Note: the PDK is modified. The flow below ran on IHP SG13G2 with a modified .lib file, in which the cells' delays, pin capacitances and power were randomly rescaled. The results are therefore not those of the original IHP SG13G2. The other PDK files (.lef, .gds, wire RC) are unchanged.

===== src/rtl/ov5640_cfg_ctrl.sv =====
// OV5640 register-table sequencer: after power-up it walks the ROM table and
// issues each 16-bit-address/8-bit-data write to the SCCB master, with soft-reset settle and NACK retry.
module ov5640_cfg_ctrl #(
    parameter int REG_NUM   = 252,
    parameter int IDX_W     = 8,
    parameter int START_DLY = 20000,
    parameter int RST_DLY   = 50000,
    parameter int MAX_RETRY = 3
) (
    input  logic             sclk,
    input  logic             s_rst_n,
    input  logic             power_done,
    output logic [IDX_W-1:0] tbl_idx,
    input  logic [23:0]      tbl_data,
    output logic             wr_req,
    output logic [15:0]      wr_addr,
    output logic [7:0]       wr_data,
    input  logic             wr_ack,
    input  logic             wr_nack,
    output logic             cfg_done,
    output logic             cfg_err
);

    localparam int MAX_DLY = (START_DLY > RST_DLY) ? START_DLY : RST_DLY;
    localparam int CNT_W   = $clog2(MAX_DLY + 1);
    localparam int RTY_W   = $clog2(MAX_RETRY + 1);

    typedef enum logic [2:0] {
        S_IDLE, S_WAIT, S_FETCH, S_REQ, S_DELAY, S_DONE, S_ERR
    } state_t;

    state_t           state, state_nx;
    logic [CNT_W-1:0] dly_cnt, dly_cnt_nx;
    logic [RTY_W-1:0] rty_cnt, rty_nx, rty_inc;
    logic [IDX_W-1:0] idx_nx;
    logic [15:0]      addr_nx;
    logic [7:0]       data_nx;
    logic             req_nx, done_nx, err_nx;
    logic             start_end, rst_end, last_entry, soft_rst, rty_limit, got_nack, got_ack;

    assign start_end  = (dly_cnt == CNT_W'(START_DLY - 1));
    assign rst_end    = (dly_cnt == CNT_W'(RST_DLY - 1));
    assign last_entry = (tbl_idx == IDX_W'(REG_NUM - 1));
    // The latched request, not the live table word, decides whether to settle.
    assign soft_rst   = (wr_addr == 16'h3008) && wr_data[7];
    assign rty_inc    = rty_cnt + 1'b1;
    assign rty_limit  = (rty_inc == RTY_W'(MAX_RETRY));
    // A simultaneous ack and nack counts as a nack.
    assign got_nack   = wr_nack;
    assign got_ack    = wr_ack && !wr_nack;

    always_ff @(posedge sclk or negedge s_rst_n) begin
        if (!s_rst_n) begin
            state    <= S_IDLE;
            dly_cnt  <= '0;
            rty_cnt  <= '0;
            tbl_idx  <= '0;
            wr_addr  <= '0;
            wr_data  <= '0;
            wr_req   <= 1'b0;
            cfg_done <= 1'b0;
            cfg_err  <= 1'b0;
        end else begin
            state    <= state_nx;
            dly_cnt  <= dly_cnt_nx;
            rty_cnt  <= rty_nx;
            tbl_idx  <= idx_nx;
            wr_addr  <= addr_nx;
            wr_data  <= data_nx;
            wr_req   <= req_nx;
            cfg_done <= done_nx;
            cfg_err  <= err_nx;
        end
    end

    always_comb begin
        state_nx = state;
        if (!power_done) begin
            state_nx = S_IDLE;
        end else begin
            case (state)
                S_IDLE:  state_nx = S_WAIT;
                S_WAIT:  if (start_end) state_nx = S_FETCH;
                S_FETCH: state_nx = S_REQ;
                S_REQ: begin
                    if (got_nack)
                        state_nx = rty_limit ? S_ERR : S_FETCH;
                    else if (got_ack)
                        state_nx = soft_rst ? S_DELAY : (last_entry ? S_DONE : S_FETCH);
                end
                S_DELAY: if (rst_end) state_nx = last_entry ? S_DONE : S_FETCH;
                S_DONE:  state_nx = S_DONE;
                S_ERR:   state_nx = S_ERR;
                default: state_nx = S_IDLE;
            endcase
        end
    end

    // Next values for every registered output and counter.
    always_comb begin
        dly_cnt_nx = dly_cnt;
        rty_nx     = rty_cnt;
        idx_nx     = tbl_idx;
        addr_nx    = wr_addr;
        data_nx    = wr_data;
        if (!power_done) begin
            dly_cnt_nx = '0;
            rty_nx     = '0;
            idx_nx     = '0;
            addr_nx    = '0;
            data_nx    = '0;
        end else begin
            case (state)
                S_WAIT: dly_cnt_nx = start_end ? '0 : dly_cnt + 1'b1;
                S_FETCH: begin
                    addr_nx = tbl_data[23:8];
                    data_nx = tbl_data[7:0];
                end
                S_REQ: begin
                    if (got_nack) begin
                        rty_nx = rty_inc;
                    end else if (got_ack) begin
                        rty_nx = '0;
                        if (soft_rst)        dly_cnt_nx = '0;
                        else if (!last_entry) idx_nx    = tbl_idx + 1'b1;
                    end
                end
                S_DELAY: begin
                    if (rst_end) begin
                        dly_cnt_nx = '0;
                        if (!last_entry) idx_nx = tbl_idx + 1'b1;
                    end else begin
                        dly_cnt_nx = dly_cnt + 1'b1;
                    end
                end
                default: ;
            endcase
        end
        req_nx  = (state_nx == S_REQ);
        done_nx = (state_nx == S_DONE);
        err_nx  = (state_nx == S_ERR);
    end

endmodule


===== config.mk =====
export PLATFORM = ihp-sg13g2
export DESIGN_NAME = ov5640_cfg_ctrl
export DESIGN_NICKNAME = d
export VERILOG_FILES = /design/src/rtl/ov5640_cfg_ctrl.sv
export SDC_FILE = /design/constraint.sdc
export NUM_CORES = 1
export LEC_CHECK = 0
export ABC_AREA = 1
export BUFFER_PORTS_ARGS = -buffer_cell sg13g2_buf_2
export CAP_MARGIN = 10
export CORE_MARGIN = 20
export CORE_UTILIZATION = 50
export DETAILED_ROUTE_END_ITERATION = 10
export LIB_FILES = /design/modified/sg13g2_stdcell_typ_1p20V_25C.lib
export PLACE_DENSITY = 0.78
export SYNTH_ARGS = -nofsm -noshare
export SYNTH_HDL_FRONTEND = slang
export SYNTH_SLANG_ARGS = --single-unit

===== constraint.sdc =====
create_clock -name sclk -period 1.64 [get_ports sclk]
set_clock_uncertainty 0.05 [all_clocks]
set_input_delay 0.164 -clock sclk [delete_from_list [all_inputs] [get_ports sclk]]
set_output_delay 0.164 -clock sclk [all_outputs]
set_load 0.01 [all_outputs]

===== ihp-sg13g2_excerpts/config.mk =====
# Excerpt of ihp-sg13g2/config.mk
# A value set with ?= is a default, which the design's own settings replace.
export DONT_USE_CELLS += \
sg13g2_lgcp_1 \
sg13g2_sighold \
sg13g2_slgcp_1 \
sg13g2_dfrbp_2
export IO_PLACER_V ?= Metal2
export IO_PLACER_H ?= Metal3
export MIN_ROUTING_LAYER    ?= Metal2
export MAX_ROUTING_LAYER    ?= Metal5

===== ihp-sg13g2_excerpts/tech.lef =====
# Excerpt of ihp-sg13g2/lef/sg13g2_tech.lef
LAYER Metal2
  TYPE ROUTING ;
  DIRECTION VERTICAL ;
  PITCH 0.48 ;
  WIDTH 0.20 ;
END Metal2
LAYER Metal3
  TYPE ROUTING ;
  DIRECTION HORIZONTAL ;
  PITCH 0.42 ;
  WIDTH 0.20 ;
END Metal3
LAYER Metal4
  TYPE ROUTING ;
  DIRECTION VERTICAL ;
  PITCH 0.48 ;
  WIDTH 0.20 ;
END Metal4
LAYER Metal5
  TYPE ROUTING ;
  DIRECTION HORIZONTAL ;
  PITCH 0.42 ;
  WIDTH 0.20 ;
END Metal5
# Excerpt of ihp-sg13g2/lef/sg13g2_stdcell.lef
SITE CoreSite
  CLASS CORE ;
  SIZE 0.48 BY 3.78 ;
END CoreSite

===== ihp-sg13g2_excerpts/setRC.tcl =====
# Excerpt of ihp-sg13g2/setRC.tcl
# kohm/um and pF/um, for estimates until the routed wires are extracted.
set_layer_rc -layer Metal2 -resistance 2.53519E-03 -capacitance 1.69121E-04
set_layer_rc -layer Metal3 -resistance 1.54329E-03 -capacitance 1.82832E-04
set_layer_rc -layer Metal4 -resistance 6.31424E-04 -capacitance 1.66454E-04
set_layer_rc -layer Metal5 -resistance 6.84051E-04 -capacitance 8.57431E-05
set_wire_rc -signal -resistance 2.07259E-03 -capacitance 1.73072E-04
set_wire_rc -clock -resistance 2.48603E-03 -capacitance 1.44812E-04

===== ihp-sg13g2_excerpts/modified/cells.lib =====
/* modified .lib (not the original values) */
/* An excerpt, not the whole library; the values are the modified ones that the flow read. Cells:
   for some kinds of gate, the type with the most instances after synthesis (run 1). It also covers
   part of the worst setup path after synthesis (run 1). Some of that path's arcs have their delay
   table, with only the index points near the path's slews and loads. Where several tables fit an
   arc's edges, the slowest sets its delay; tables that set no delay on this path are left out. The
   other tables are samples, cut to their first index points. Everything else is left out. */
/* /design/modified/sg13g2_stdcell_typ_1p20V_25C.lib (modified) */
library (sg13g2_stdcell_typ_1p20V_25C) {
  delay_model : table_lookup;
  capacitive_load_unit (1,pf);
  leakage_power_unit : "1pW";
  time_unit : "1ns";
  voltage_unit : "1V";
  input_threshold_pct_fall : 50;
  input_threshold_pct_rise : 50;
  nom_voltage : 1.2;
  output_threshold_pct_fall : 50;
  output_threshold_pct_rise : 50;
  slew_lower_threshold_pct_fall : 20;
  slew_lower_threshold_pct_rise : 20;
  slew_upper_threshold_pct_fall : 80;
  slew_upper_threshold_pct_rise : 80;
  power_lut_template (POWER_7x7ds1) {
    variable_1 : input_transition_time;
    variable_2 : total_output_net_capacitance;
  }
  lu_table_template (TIMING_DELAY_7x7ds1) {
    variable_1 : input_net_transition;
    variable_2 : total_output_net_capacitance;
  }
  power_lut_template (passive_POWER_7x1ds1) {
    variable_1 : input_transition_time;
  }
  cell (sg13g2_a21oi_1) {
    area : 9.072;
    cell_leakage_power : 44.646;
    pin (Y) {
      direction : "output";
      function : "!((A1*A2)+B1)";
      timing () {
        related_pin : "A1";
        timing_sense : negative_unate;
        timing_type : combinational;
        cell_rise (TIMING_DELAY_7x7ds1) {
          index_1 ("0.0186, 0.0966, 0.174");
          index_2 ("0.001, 0.0234");
          values ( \
            "0.0501939, 0.191212", \
            "0.0777331, 0.225943", \
            "0.0928082, 0.255144" \
          );
        }
      }
    }
    pin (A1) {
      direction : "input";
      capacitance : 0.00352629;
    }
    pin (A2) {
      direction : "input";
      capacitance : 0.0035679;
    }
    pin (B1) {
      direction : "input";
      capacitance : 0.0033676;
    }
  }
  cell (sg13g2_and3_1) {
    area : 12.7008;
    cell_leakage_power : 76.2642;
    pin (X) {
      direction : "output";
      function : "(A*B*C)";
      timing () {
        related_pin : "A";
        timing_sense : positive_unate;
        timing_type : combinational;
        cell_rise (TIMING_DELAY_7x7ds1) {
          index_1 ("0.0186, 0.0966, 0.174");
          index_2 ("0.001, 0.0234, 0.039");
          values ( \
            "0.122265, 0.225091, 0.284881", \
            "0.165512, 0.269032, 0.329214", \
            "0.196995, 0.302603, 0.362814" \
          );
        }
      }
    }
    pin (A) {
      direction : "input";
      capacitance : 0.00372751;
    }
    pin (B) {
      direction : "input";
      capacitance : 0.00369618;
    }
    pin (C) {
      direction : "input";
      capacitance : 0.00370805;
    }
  }
  cell (sg13g2_buf_1) {
    area : 7.2576;
    cell_leakage_power : 52.9522;
    pin (X) {
      direction : "output";
      function : "A";
      timing () {
        related_pin : "A";
        timing_sense : positive_unate;
        timing_type : combinational;
        cell_rise (TIMING_DELAY_7x7ds1) {
          index_1 ("0.0186, 0.0966, 0.174");
          index_2 ("0.001, 0.0234, 0.039");
          values ( \
            "0.055665, 0.129153, 0.177958", \
            "0.0929312, 0.167135, 0.21602", \
            "0.116243, 0.191272, 0.240064" \
          );
        }
      }
    }
    pin (A) {
      direction : "input";
      capacitance : 0.00312348;
    }
  }
  cell (sg13g2_dfrbpq_1) {
    area : 48.9888;
    cell_leakage_power : 183.786;
    pin (Q) {
      direction : "output";
      function : "IQ";
      timing () {
        related_pin : "CLK";
        timing_sense : non_unate;
        timing_type : rising_edge;
        cell_fall (TIMING_DELAY_7x7ds1) {
          index_1 ("0.0186, 0.0966");
          index_2 ("0.0234, 0.039, 0.0648");
          values ( \
            "0.200753, 0.233982, 0.288825", \
            "0.236979, 0.270339, 0.325153" \
          );
        }
      }
    }
    pin (CLK) {
      direction : "input";
      capacitance : 0.00290816;
      internal_power () {
        rise_power (passive_POWER_7x1ds1) {
          index_1 ("0.0186, 0.0966");
          values ( \
            "0.019111, 0.0184427" \
          );
        }
      }
    }
    pin (D) {
      direction : "input";
      capacitance : 0.0014906;
    }
    pin (RESET_B) {
      direction : "input";
      capacitance : 0.00534099;
    }
    ff (IQ,IQN) {
      clear : "RESET_B'";
      clocked_on : "CLK";
      next_state : "D";
    }
  }
  cell (sg13g2_inv_1) {
    area : 5.4432;
    cell_leakage_power : 40.322;
    pin (Y) {
      direction : "output";
      function : "!(A)";
      internal_power () {
        related_pin : "A";
        rise_power (POWER_7x7ds1) {
          index_1 ("0.0186, 0.0966, 0.174");
          index_2 ("0.001, 0.0234");
          values ( \
            "0.00239902, 0.003085", \
            "0.00239831, 0.00270314", \
            "0.00268821, 0.00261514" \
          );
        }
      }
    }
    pin (A) {
      direction : "input";
      capacitance : 0.00341227;
    }
  }
  cell (sg13g2_inv_2) {
    area : 7.2576;
    pin (Y) {
      direction : "output";
      function : "!(A)";
      timing () {
        related_pin : "A";
        timing_sense : negative_unate;
        timing_type : combinational;
        cell_rise (TIMING_DELAY_7x7ds1) {
          index_1 ("0.0966, 0.174, 0.3294");
          index_2 ("0.001, 0.0468");
          values ( \
            "0.0259209, 0.0975713", \
            "0.0318214, 0.123281", \
            "0.0388652, 0.163307" \
          );
        }
      }
    }
    pin (A) {
      direction : "input";
      capacitance : 0.00675311;
    }
  }
  cell (sg13g2_nand2_1) {
    area : 7.2576;
    cell_leakage_power : 45.4975;
    pin (Y) {
      direction : "output";
      function : "!(A*B)";
    }
    pin (A) {
      direction : "input";
      capacitance : 0.00354969;
    }
    pin (B) {
      direction : "input";
      capacitance : 0.00366309;
    }
  }
  cell (sg13g2_nand3_1) {
    area : 9.072;
    pin (Y) {
      direction : "output";
      function : "!(A*B*C)";
      timing () {
        related_pin : "A";
        timing_sense : negative_unate;
        timing_type : combinational;
        cell_fall (TIMING_DELAY_7x7ds1) {
          index_1 ("0.0186, 0.0966");
          index_2 ("0.001, 0.0234, 0.039");
          values ( \
            "0.0597443, 0.24513, 0.371696", \
            "0.094412, 0.29523, 0.422517" \
          );
        }
      }
    }
    pin (A) {
      direction : "input";
      capacitance : 0.00354212;
    }
    pin (B) {
      direction : "input";
      capacitance : 0.00370167;
    }
    pin (C) {
      direction : "input";
      capacitance : 0.00366438;
    }
  }
  cell (sg13g2_nor2_1) {
    area : 7.2576;
    cell_leakage_power : 30.6817;
    pin (Y) {
      direction : "output";
      function : "!(A+B)";
    }
    pin (A) {
      direction : "input";
      capacitance : 0.00398329;
    }
    pin (B) {
      direction : "input";
      capacitance : 0.00382397;
    }
  }
  cell (sg13g2_nor2_2) {
    area : 10.8864;
    pin (Y) {
      direction : "output";
      function : "!(A+B)";
      timing () {
        related_pin : "B";
        timing_sense : negative_unate;
        timing_type : combinational;
        cell_fall (TIMING_DELAY_7x7ds1) {
          index_1 ("0.0186, 0.0966, 0.174");
          index_2 ("0.0234, 0.039");
          values ( \
            "0.064274, 0.0878241", \
            "0.117517, 0.147744", \
            "0.152366, 0.19103" \
          );
        }
      }
    }
    pin (A) {
      direction : "input";
      capacitance : 0.00760235;
    }
    pin (B) {
      direction : "input";
      capacitance : 0.00734166;
    }
  }
  cell (sg13g2_o21ai_1) {
    area : 9.072;
    cell_leakage_power : 60.7872;
    pin (Y) {
      direction : "output";
      function : "!((A1+A2)*B1)";
      timing () {
        related_pin : "B1";
        timing_sense : negative_unate;
        timing_type : combinational;
        when : "(!A1 * A2)";
        cell_fall (TIMING_DELAY_7x7ds1) {
          index_1 ("0.0186, 0.0966, 0.174");
          index_2 ("0.001, 0.0234, 0.039");
          values ( \
            "0.0271739, 0.111625, 0.16882", \
            "0.0456736, 0.146765, 0.204821", \
            "0.0554973, 0.176806, 0.238799" \
          );
        }
      }
      internal_power () {
        related_pin : "B1";
        rise_power (POWER_7x7ds1) {
          index_1 ("0.0186, 0.0966, 0.174");
          index_2 ("0.001, 0.0234");
          values ( \
            "0.00176066, 0.00229458", \
            "0.00160122, 0.0020492", \
            "0.00175537, 0.00189881" \
          );
        }
      }
    }
    pin (A1) {
      direction : "input";
      capacitance : 0.003911;
    }
    pin (A2) {
      direction : "input";
      capacitance : 0.0038751;
    }
    pin (B1) {
      direction : "input";
      capacitance : 0.00372317;
    }
  }
  cell (sg13g2_xnor2_1) {
    area : 14.5152;
    cell_leakage_power : 75.9591;
    pin (Y) {
      direction : "output";
      function : "!(A^B)";
      timing () {
        related_pin : "A";
        timing_sense : non_unate;
        timing_type : combinational;
        cell_rise (TIMING_DELAY_7x7ds1) {
          index_1 ("0.0186, 0.0966");
          index_2 ("0.001, 0.0234, 0.039");
          values ( \
            "0.0571159, 0.195736, 0.290164", \
            "0.0860347, 0.229512, 0.324323" \
          );
        }
      }
    }
    pin (A) {
      direction : "input";
      capacitance : 0.00646506;
    }
    pin (B) {
      direction : "input";
      capacitance : 0.00585156;
    }
  }
}

Results with the modified .lib:
Word-level counts from Yosys, hierarchy flattened
Index checks and enable logic that the tools add are counted. W data, S select, Z words.

Output and inout bits: 35. Flip-flop bits (word level): 56. Bits in read-only memories: 0. Memories kept: 0. Memory bits (writable): 0. Bits in latches: 0. Logic and storage cells: 74.

Shift operators: 0. Mux-type cells: 31. Reductions and logical operators: 7. Bitwise logic cells: 0. Div/mod/pow operators: 0. Add/subtract/negate cells: 3. Order comparisons: 0. Multipliers: 0. Equality and inequality tests: 24.

Operator list (count): $mux W16 (8); $mux W8 (8); $pmux W16 S3 (1); $mux W3 (8); $pmux W3 S7 (1); $add A16 B1 Y16 const B (1); $eq A16 B14 Y1 const B (1); $eq A16 B15 Y1 const B (1); $eq A16 B16 Y1 const B (1); $pmux W8 S2 (1); $eq A3 B3 Y1 const B (5); $ne A3 B3 Y1 const B (5); $eq A3 B2 Y1 const B (3); $add A8 B1 Y8 const B (1); $eq A8 B8 Y1 const B (1); $mux W2 (4); $ne A3 B1 Y1 const B (2); $reduce_and A5 Y1 (1); $ne A2 B1 Y1 const B (2); $ne A4 B1 Y1 const B (1); $reduce_and A4 Y1 (1); $eq A3 B1 Y1 const B (1); $logic_not A3 Y1 (1); $add A2 B1 Y2 const B (1); other kinds (4) (5).

Longest topological paths before layout
Gate-level depths: netlist (run 1).

Depth after elaboration: 8. Depth in mapped cells: 15. Gate-level depth less buffers: 14.

Worst setup path before layout (run 1)
OpenSTA, ideal clock, no wires.

Kind: reg-to-reg. Start: reg state[2]. End: reg dly_cnt[12]. Stages on the path, launching flop included: 15. Buffers on the path: 0. Slack: -174 ps. Arrival time: 1653 ps. Cells stage by stage: dfrbpq_1 > inv_4 > nand3_1 > inv_2 > nor2_2 > nand2_2 > o21ai_1 > nand2b_2 > nand2_2 > inv_2 > nand3_1 > nor2_2 > nand2_2 > nand3_1 > inv_1.

Cells in the longest elaborated chain, start to end: 3. Elaborated cells between the ends (all ways): 10.

Ends and longest elaborated chain: start, declared (RTL line 32) `state_t state, state_nx;`; start signal, assigned (RTL line 64) `state <= state_nx;`; $eq A3 B3 Y1, or another cell as far along (RTL line 113) `case (state)`; $ne A4 B1 Y1 (no source line), or another cell as far along; $reduce_and A4 Y1 (no source line) or $mux W16 (tied branches); end signal, assigned (RTL line 65) `dly_cnt <= dly_cnt_nx;`; end, declared (RTL line 33) `logic [CNT_W-1:0] dly_cnt, dly_cnt_nx;`.

Parallel ways exist; a longest one is shown, timed or not. A chain may end at the register's enable or synchronous reset.

Worst setup path after layout (run 1)
Start: reg state[1]. End: reg dly_cnt[10].

Same word-level chain as after synthesis.

Cells and area after synthesis (run 1), for the excerpt's cell types
Cells by type: inv_1 (count 75, area 408.2 um^2); dfrbpq_1 (count 56, area 2743.4 um^2); o21ai_1 (count 50, area 453.6 um^2); nand2_1 (count 41, area 297.6 um^2); nand3_1 (count 37, area 335.7 um^2); a21oi_1 (count 22, area 199.6 um^2); nor2_1 (count 22, area 159.7 um^2); buf_1 (count 9, area 65.3 um^2); inv_2 (count 4, area 29.0 um^2); nor2_2 (count 3, area 32.7 um^2); xnor2_1 (count 2, area 29.0 um^2); and3_1 (count 2, area 25.4 um^2); other types (15) (count 46, area 491.7 um^2); all cells (count 369, area 5270.8 um^2).

Worst setup path after synthesis (run 1), arc by arc
OpenSTA, ideal clock, no wires.

Kind: reg-to-reg. Launch clock arrival: 0.0000 ns.

Arc by arc: dfrbpq_1 (timing arc CLK -> Q, edges rise -> fall, slew at the input 0.0000 ns, load capacitance 0.0284 pF, arc delay 0.2028 ns, output arrival 0.2028 ns); inv_4 (timing arc A -> Y, edges fall -> rise, slew at the input 0.0899 ns, load capacitance 0.0149 pF, arc delay 0.0337 ns, output arrival 0.2366 ns); nand3_1 (timing arc A -> Y, edges rise -> fall, slew at the input 0.0271 ns, load capacitance 0.0144 pF, arc delay 0.1753 ns, output arrival 0.4118 ns); inv_2 (timing arc A -> Y, edges fall -> rise, slew at the input 0.1952 ns, load capacitance 0.0190 pF, arc delay 0.0706 ns, output arrival 0.4825 ns); nor2_2 (timing arc B -> Y, edges rise -> fall, slew at the input 0.0578 ns, load capacitance 0.0281 pF, arc delay 0.0991 ns, output arrival 0.5816 ns); nand2_2 (timing arc A -> Y, edges fall -> rise, slew at the input 0.0784 ns, load capacitance 0.0116 pF, arc delay 0.0739 ns, output arrival 0.6555 ns); o21ai_1 (timing arc B1 -> Y, edges rise -> fall, slew at the input 0.0626 ns, load capacitance 0.0101 pF, arc delay 0.0757 ns, output arrival 0.7312 ns); nand2b_2 (timing arc B -> Y, edges fall -> rise, slew at the input 0.0701 ns, load capacitance 0.0144 pF, arc delay 0.0768 ns, output arrival 0.8080 ns); nand2_2 (timing arc B -> Y, edges rise -> fall, slew at the input 0.0726 ns, load capacitance 0.0287 pF, arc delay 0.1575 ns, output arrival 0.9655 ns); inv_2 (timing arc A -> Y, edges fall -> rise, slew at the input 0.1449 ns, load capacitance 0.0109 pF, arc delay 0.0477 ns, output arrival 1.0132 ns); nand3_1 (timing arc A -> Y, edges rise -> fall, slew at the input 0.0390 ns, load capacitance 0.0250 pF, arc delay 0.2708 ns, output arrival 1.2840 ns); nor2_2 (timing arc B -> Y, edges fall -> rise, slew at the input 0.3044 ns, load capacitance 0.0109 pF, arc delay 0.1741 ns, output arrival 1.4581 ns); nand2_2 (timing arc A -> Y, edges rise -> fall, slew at the input 0.1478 ns, load capacitance 0.0070 pF, arc delay 0.1010 ns, output arrival 1.5592 ns); nand3_1 (timing arc A -> Y, edges fall -> rise, slew at the input 0.0745 ns, load capacitance 0.0035 pF, arc delay 0.0696 ns, output arrival 1.6287 ns); inv_1 (timing arc A -> Y, edges rise -> fall, slew at the input 0.0564 ns, load capacitance 0.0015 pF, arc delay 0.0238 ns, output arrival 1.6526 ns).

Arrival time: 1.6526 ns. Data required time: 1.4788 ns. Slack: -0.1737 ns.

Results with the modified .lib:
==> impl_metrics.py, run 1 <==
metrics = {
    "status": {
        "status": "finished, violations left",
        "violations": "negative setup slack",
    },
    "placement": {
        "routabilityCongestion": 0.492,
        "port_buffers": 63,
        "dp_hpwl_um": 9530,
        "dp_slack_ps": -251,
    },
    "timing": {
        "slew_headroom": 0.888,
        "whs_ps": 17.9,
        "fmax_ghz": 0.543,
        "period_needed_ps": 1840,
        "drv_slew": 0,
        "rsz0062_at_grt": "true",
        "finalCritPeriodShare": 1.12,
        "drv_fanout": 0,
        "hold_viol": 0,
        "tightestPinTransition_ps": 280,
        "finalSetupViolCount": 26,
        "finalWorstSetupSlack_ps": -203,
    },
    "floorplan": {
        "die_y_um": 143,
        "dieArea_um2": 20400,
        "boundaryPins": 64,
        "initial_core_util": 0.525,
        "die_w_um": 143,
        "rows": 26,
        "core_um2": 10000,
        "tap_cells": 0,
    },
    "clock_tree": {
        "cts.sink_count": 56,
        "cts_tree": "built",
        "root_buffer": "buf_4",
        "cts.clk_slew.worst_paths_ps": 60,
        "cts_buffers": 9,
        "clkLatencyLatePin_ps": 290,
        "htree_num_levels": 3,
        "clock_path_buffers": 2,
    },
    "cells_and_area": {
        "drive_gt1_frac": 0.307,
        "area_delta_synth_final_pct": 42.4,
        "antenna_cells": 0,
        "layout.nets": 620,
    },
    "hold_path": {
        "hold_path_class": "in -> reg",
        "hold_start": "tbl_data[2]",
        "hold_path_end": "wr_data[2]$_DFFE_PN0P_",
        "hold_depth": 3,
    },
    "route": {
        "drt.antenna.violating_nets": 0,
        "first_pass_iters": 5,
        "avgViaCountPerCell": 5.82,
        "route.detailed.drc": 0,
        "num_vias": 3471,
        "routedWlPerCell_um": 24.0,
        "drt_wl_total_um": 14300,
        "drtIter0Drc": 258,
    },
    "critical_path": {
        "reg2reg_to": "dly_cnt[10]$_DFFE_PN0P_",
        "critical_path_arrival_ps": 1970,
        "start_kind": "flop",
        "slowest_delay_ps": 210,
        "path_class": "reg -> reg",
        "crit_top_cell": "buf_2",
        "r2r-start": "state[1]$_DFF_PN0_",
        "crit_fanout": 3,
        "endpoint_kind": "flop",
        "cp.required_ps": 1770,
        "path_cells": "nand3_1 -> buf_2 -> inv_2 -> nor2_2 -> nand2_2 -> o21ai_1 -> nand2b_2 -> nand2_2 -> inv_4 -> nand3_1 -> buf_2 -> buf_2 -> buf_2 -> o21ai_1 -> a21oi_1",
        "crit_slowest_cell": "dfrbpq_2",
        "r2r_setup_slack_ps": -200,
        "rr_worst_depth": 15,
    },
    "synth": {
        "syn_inst": 369,
        "yosysWarningCount": 1,
        "ys_seq_area_frac": 0.520,
        "yosysUniqueCellTypes": 27,
        "synth-seq-cells": 56,
        "synth_nets": 398,
        "synth_area_per_cell_um2": 14.3,
        "synthesis.area_um2": 5270,
    },
    "global_routing": {
        "grt_antenna_before_repair": 0,
        "grt_pass1_wl_um": 20800,
        "grt.overflow.total": 0,
        "grt_pass1_vias": 3272,
        "grt_use_total": 0.0909,
        "grt_max_degree": 9,
    },
    "power": {
        "swShare": 0.119,
        "netSwitchingPower_uw": 526,
        "leakage_nw": 101,
        "seqPwrFrac": 0.748,
        "clockPowerShare": 0.172,
        "pwr-share-comb": 0.080,
        "vdd_drop_max_mv": 7.77,
        "intPower_mw": 3.90,
        "powerDensity_nw_per_um2": 589,
    },
    "flow_run": {
        "max_cap_violations": 0,
    },
}
==> flip-flops by register name, summed over array words and instances, names as in the netlist <==
signal	cells
state	3
cfg_err	1
cfg_done	1
wr_req	1
tbl_idx	8
wr_data	8
wr_addr	16
dly_cnt	16
rty_cnt	2
==> how the worst max path moves through the flow <==
stage	start	slack [ps]	cells past startpoint	endpoint
4_1_cts	state[2]$_DFF_PN0_	-60	15	tbl_idx[5]$_DFFE_PN0P_
6_report	state[1]$_DFF_PN0_	-200	15	dly_cnt[10]$_DFFE_PN0P_
3_3_place_gp	wr_addr[1]$_DFFE_PN0P_	-90	10	cfg_err$_DFF_PN0_
3_5_place_dp	wr_addr[1]$_DFFE_PN0P_	-250	10	dly_cnt[12]$_DFFE_PN0P_
5_1_grt	dly_cnt[0]$_DFFE_PN0P_	-330	9	dly_cnt[15]$_DFFE_PN0P_
2_1_floorplan	state[2]$_DFF_PN0_	-150	14	dly_cnt[12]$_DFFE_PN0P_
==> area by class of cell <==
type                       count  area [µm²]
sequential                    56        2760
clock buffer                  16         181
fill                         408        2540
timing repair buffer         221        1880
inverter                      80         472
multi-input combinational    223        2210
==> routing by layer <==
metal	GRT usage	wire (µm)
Metal2	0.258	7880
Metal3	0.118	5130
Metal4	0.00650	1290
Metal5	0	11
==> power by group through the flow <==
stage | clock [mW] | combinational [mW] | sequential [mW]
2_1_floorplan | 0 | 0.111 | 3.36
3_3_place_gp | 0 | 0.253 | 3.36
3_5_place_dp | 0 | 0.261 | 3.36
4_1_cts | 0.758 | 0.293 | 3.31
5_1_grt | 0.807 | 0.376 | 3.31
6_report | 0.760 | 0.353 | 3.31
==> repair_timing <==
action                                  CTS  global route
resized for setup                        52            37
cloned                                    0             0
endpoints found under the setup margin   25            30
endpoints found under the hold margin     0             1
pin swaps                                40            35
setup buffers                            45            13
hold buffers                              0             1
==> cells by family (layout without fill, tap and decap cells) <==
logic type      Yosys count  in the layout  synth area share
xor+xnor                  2              2           0.00551
flops                    56             56             0.520
buf+inv                  90            317            0.0991
simple gates            144            144             0.238
compound gates           77             77             0.137
==> synth_stat cells, drive strengths merged <==
cell type / count / area [µm²]
nand2: 44 / 330
a22oi: 1 / 10.8
and2: 1 / 9.07
nor2b: 4 / 36.3
a221oi: 3 / 43.5
nand3: 37 / 336
a21oi: 22 / 200
a21o: 1 / 12.7
nor3: 15 / 151
inv: 80 / 448
nor2: 25 / 192
o21ai: 50 / 454
nor4: 2 / 21.8
buf: 10 / 74.4
and3: 2 / 25.4
nand3b: 2 / 25.4
dfrbpq: 56 / 2740
xnor2: 2 / 29.0
nand4: 8 / 87.1
nand2b: 4 / 41.7
==> worst max-delay path: cells and delay by family (launching register included) <==
family | cells | cell delay (ps)
AOI/OAI and AO/OA | 3 | 230
DFF | 1 | 210
buffers and inverters | 6 | 600
and+or+nand+nor | 6 | 640
==> through the flow <==
stage / util / cell area, µm² / instances / power [mW] / TNS [ps]
after floorplan: - / 5290 / 369 / 3.47 / -616
after global placement: 0.656 / 6590 / 531 / 3.61 / -720
after detailed placement: 0.656 / 6590 / 531 / 3.62 / -2500
after CTS: 0.725 / 7280 / 590 / 4.36 / -548
after global routing: 0.747 / 7510 / 596 / 4.49 / -6390
final: 0.747 / 7510 / 596 / 4.42 / -3030
==> cell usage in the layout (no fill, tap or decap), types with 8 or more instances in the layout <==
cell type,n
a21oi_1,17
dfrbpq_2,11
nand4_1,8
inv_1,66
buf_1,134
nand2_2,26
nor2_1,8
nand3_1,37
buf_4,9
buf_2,86
nand2_1,18
inv_2,11
dfrbpq_1,45
o21ai_1,50
nor2_2,17
nor3_1,9
(Power assumes the default switching activity.)
==> run 2: changes to the inputs <==
--- a/config.mk
+++ b/config.mk
@@ -9,10 +9,11 @@
 export BUFFER_PORTS_ARGS = -buffer_cell sg13g2_buf_2
 export CAP_MARGIN = 10
 export CORE_MARGIN = 20
-export CORE_UTILIZATION = 50
+export CORE_UTILIZATION = 60
 export DETAILED_ROUTE_END_ITERATION = 10
 export LIB_FILES = /design/modified/sg13g2_stdcell_typ_1p20V_25C.lib
-export PLACE_DENSITY = 0.78
+export PLACE_DENSITY = 0.88
 export SYNTH_ARGS = -nofsm -noshare
 export SYNTH_HDL_FRONTEND = slang
 export SYNTH_SLANG_ARGS = --single-unit
+export TNS_END_PERCENT = 30
==> constraint.sdc (replaced) <==
create_clock -name sclk -period 2.2 [get_ports sclk]
set_clock_uncertainty 0.05 [all_clocks]
set_input_delay 0.22 -clock sclk [delete_from_list [all_inputs] [get_ports sclk]]
set_output_delay 0.22 -clock sclk [all_outputs]
set_load 0.01 [all_outputs]
Results with the modified .lib:
==> run 2 against run 1 <==
The flow now finishes without violations; global-route usage fell by 0.40 points; register-to-register slack gained 380 ps; clock power fell by 38%; first-iteration DRC count down 37%; flip-flop and latch count is the same; count of clock-buffer cells in the layout fell by 7; critical endpoint is now dly_cnt[9]$_DFFE_PN0P_; largest cell class unchanged; largest power group unchanged.
==> impl_metrics.py, run 2 (same netlist as run 1, synthesis figures left out) <==
metrics = {
    "timing": {
        "rsz0062_at_grt": "false",
        "finalWorstSetupSlack_ps": 181,
        "slew_headroom": 0.824,
        "tightestPinTransition_ps": 441,
        "finalCritPeriodShare": 0.918,
        "drv_slew": 0,
        "finalSetupViolCount": 0,
        "drv_fanout": 0,
        "whs_ps": 87.1,
        "period_needed_ps": 2020,
        "setup_tns_ps": 0,
        "fmax_ghz": 0.495,
        "hold_viol": 0,
    },
    "critical_path": {
        "path_cells": "nor2_1 -> nand4_1 -> o21ai_1 -> nand2_2 -> inv_2 -> buf_1 -> nand2_1 -> inv_1 -> nand3_1 -> a21oi_1",
        "crit_fanout": 8,
        "endpoint_kind": "flop",
        "path_class": "reg -> reg",
        "critical_path_arrival_ps": 2120,
        "crit_buf_inv": 3,
        "critPathTopFamily": "simple AND/OR/NAND/NOR gates",
        "crit_slowest_cell": "nand4_1",
        "slowest_delay_ps": 410,
        "start_kind": "flop",
        "cp.required_ps": 2300,
    },
    "global_routing": {
        "grt_max_degree": 9,
        "grt_pass1_vias": 2712,
        "grt_antenna_before_repair": 0,
        "grt_use_total": 0.0869,
        "grt.overflow.total": 0,
        "grt_pass1_wl_um": 17500,
    },
    "power": {
        "powerDensity_nw_per_um2": 506,
        "intPower_mw": 2.78,
        "swShare": 0.106,
        "netSwitchingPower_uw": 328,
        "power_mw": 3.11,
        "leakage_nw": 80.7,
        "clockPowerShare": 0.152,
        "pwr-share-comb": 0.054,
        "vdd_drop_max_mv": 4.14,
        "seqPwrFrac": 0.794,
    },
    "cells_and_area": {
        "utilization": 0.727,
        "final_common_cell": "inv_1",
        "drive_gt1_frac": 0.190,
        "fin_cells": 462,
        "final_area_um2": 6140,
        "antenna_cells": 0,
        "layout_common_cells": "75 x inv_1, 64 x buf_2, 56 x dfrbpq_1",
        "top_regs": "dly_cnt x16, wr_addr x16",
        "area_delta_synth_final_pct": 16.5,
        "n_fill_cell": 404,
        "layout.nets": 493,
    },
    "floorplan": {
        "tap_cells": 0,
        "initial_core_util": 0.624,
        "rows": 24,
        "boundaryPins": 64,
        "dieArea_um2": 17900,
        "die_y_um": 134,
        "core_um2": 8450,
        "die_w_um": 134,
    },
    "placement": {
        "dp_cells": 451,
        "dp_slack_ps": 140,
        "routabilityCongestion": 0.502,
        "dp_hpwl_um": 9020,
        "port_buffers": 63,
        "dpl_cell_area_um2": 5990,
    },
    "clock_tree": {
        "clkLatencyLatePin_ps": 280,
        "cts.clk_slew.worst_paths_ps": 60,
        "cts_buffers": 9,
        "cts_tree": "built",
        "htree_num_levels": 3,
        "clock_path_buffers": 2,
        "cts_resized": 0,
        "root_buffer": "buf_4",
        "holdBufCountCts": 0,
        "cts.sink_count": 56,
    },
    "flow_run": {
        "max_cap_violations": 0,
    },
    "status": {
        "status": "finished, final reports clean",
    },
    "route": {
        "drtIter0Drc": 162,
        "drt_wl_total_um": 11000,
        "drt.antenna.violating_nets": 0,
        "routedWlPerCell_um": 23.7,
        "route.detailed.drc": 0,
        "first_pass_iters": 4,
        "avgViaCountPerCell": 6.15,
        "num_vias": 2841,
    },
    "hold_path": {
        "hold_path_class": "in -> async",
    },
}
## run 2: area by class of cell
cell class              instances  area (µm²)  share of cell area
repair buffers                 94         815               0.133
clock buffers                   9         131              0.0213
inverters                      80         448              0.0730
flip-flops and latches         56        2740               0.447
multi-input cells             223        2000               0.326
## run 2: power by group through the flow
| stage | clock network (mW) | logic (mW) | registers, mW |
|---|---|---|---|
| after floorplan | 0 | 0.0828 | 2.50 |
| after global placement | 0 | 0.160 | 2.50 |
| after detailed placement | 0 | 0.168 | 2.51 |
| after CTS | 0.484 | 0.168 | 2.47 |
| after global routing | 0.516 | 0.183 | 2.46 |
| final | 0.473 | 0.169 | 2.47 |
## run 2: timing repair
item,CTS,global route
endpoints found under the hold margin,0,0
endpoints found under the setup margin,0,3
setup buffers,0,2
## run 2: per-layer routing
layer	GRT usage	wire length, µm	vias up
Metal3	0.116	4290	120
Metal5	0	0	-
Metal4	0	646	0
Metal1	-	-	1432
Metal2	0.249	6030	1289
## run 2: path summary, 6_finish.rpt
check | from | end | slack, ps | cells past startpoint
min in group sclk | tbl_data[2] | wr_data[2]$_DFFE_PN0P_ | 90 | 3
max reg2reg | wr_addr[14]$_DFFE_PN0P_ | dly_cnt[9]$_DFFE_PN0P_ | 180 | 10
min reg2reg | wr_data[6]$_DFFE_PN0P_ | wr_data[6]$_DFFE_PN0P_ | 240 | 2
min | s_rst_n | cfg_err$_DFF_PN0_ | 90 | 1
max | wr_addr[14]$_DFFE_PN0P_ | dly_cnt[9]$_DFFE_PN0P_ | 180 | 10
max in group asynchronous | s_rst_n | wr_addr[14]$_DFFE_PN0P_ | 1300 | 4
## run 2: worst register-to-register path, stage delays in order, from the launching register on
cell      delay [ps]
dfrbpq_1         200
nor2_1           140
nand4_1          410
o21ai_1          190
nand2_2          120
inv_2             40
buf_1            200
nand2_1          160
inv_1             60
nand3_1          190
a21oi_1          130
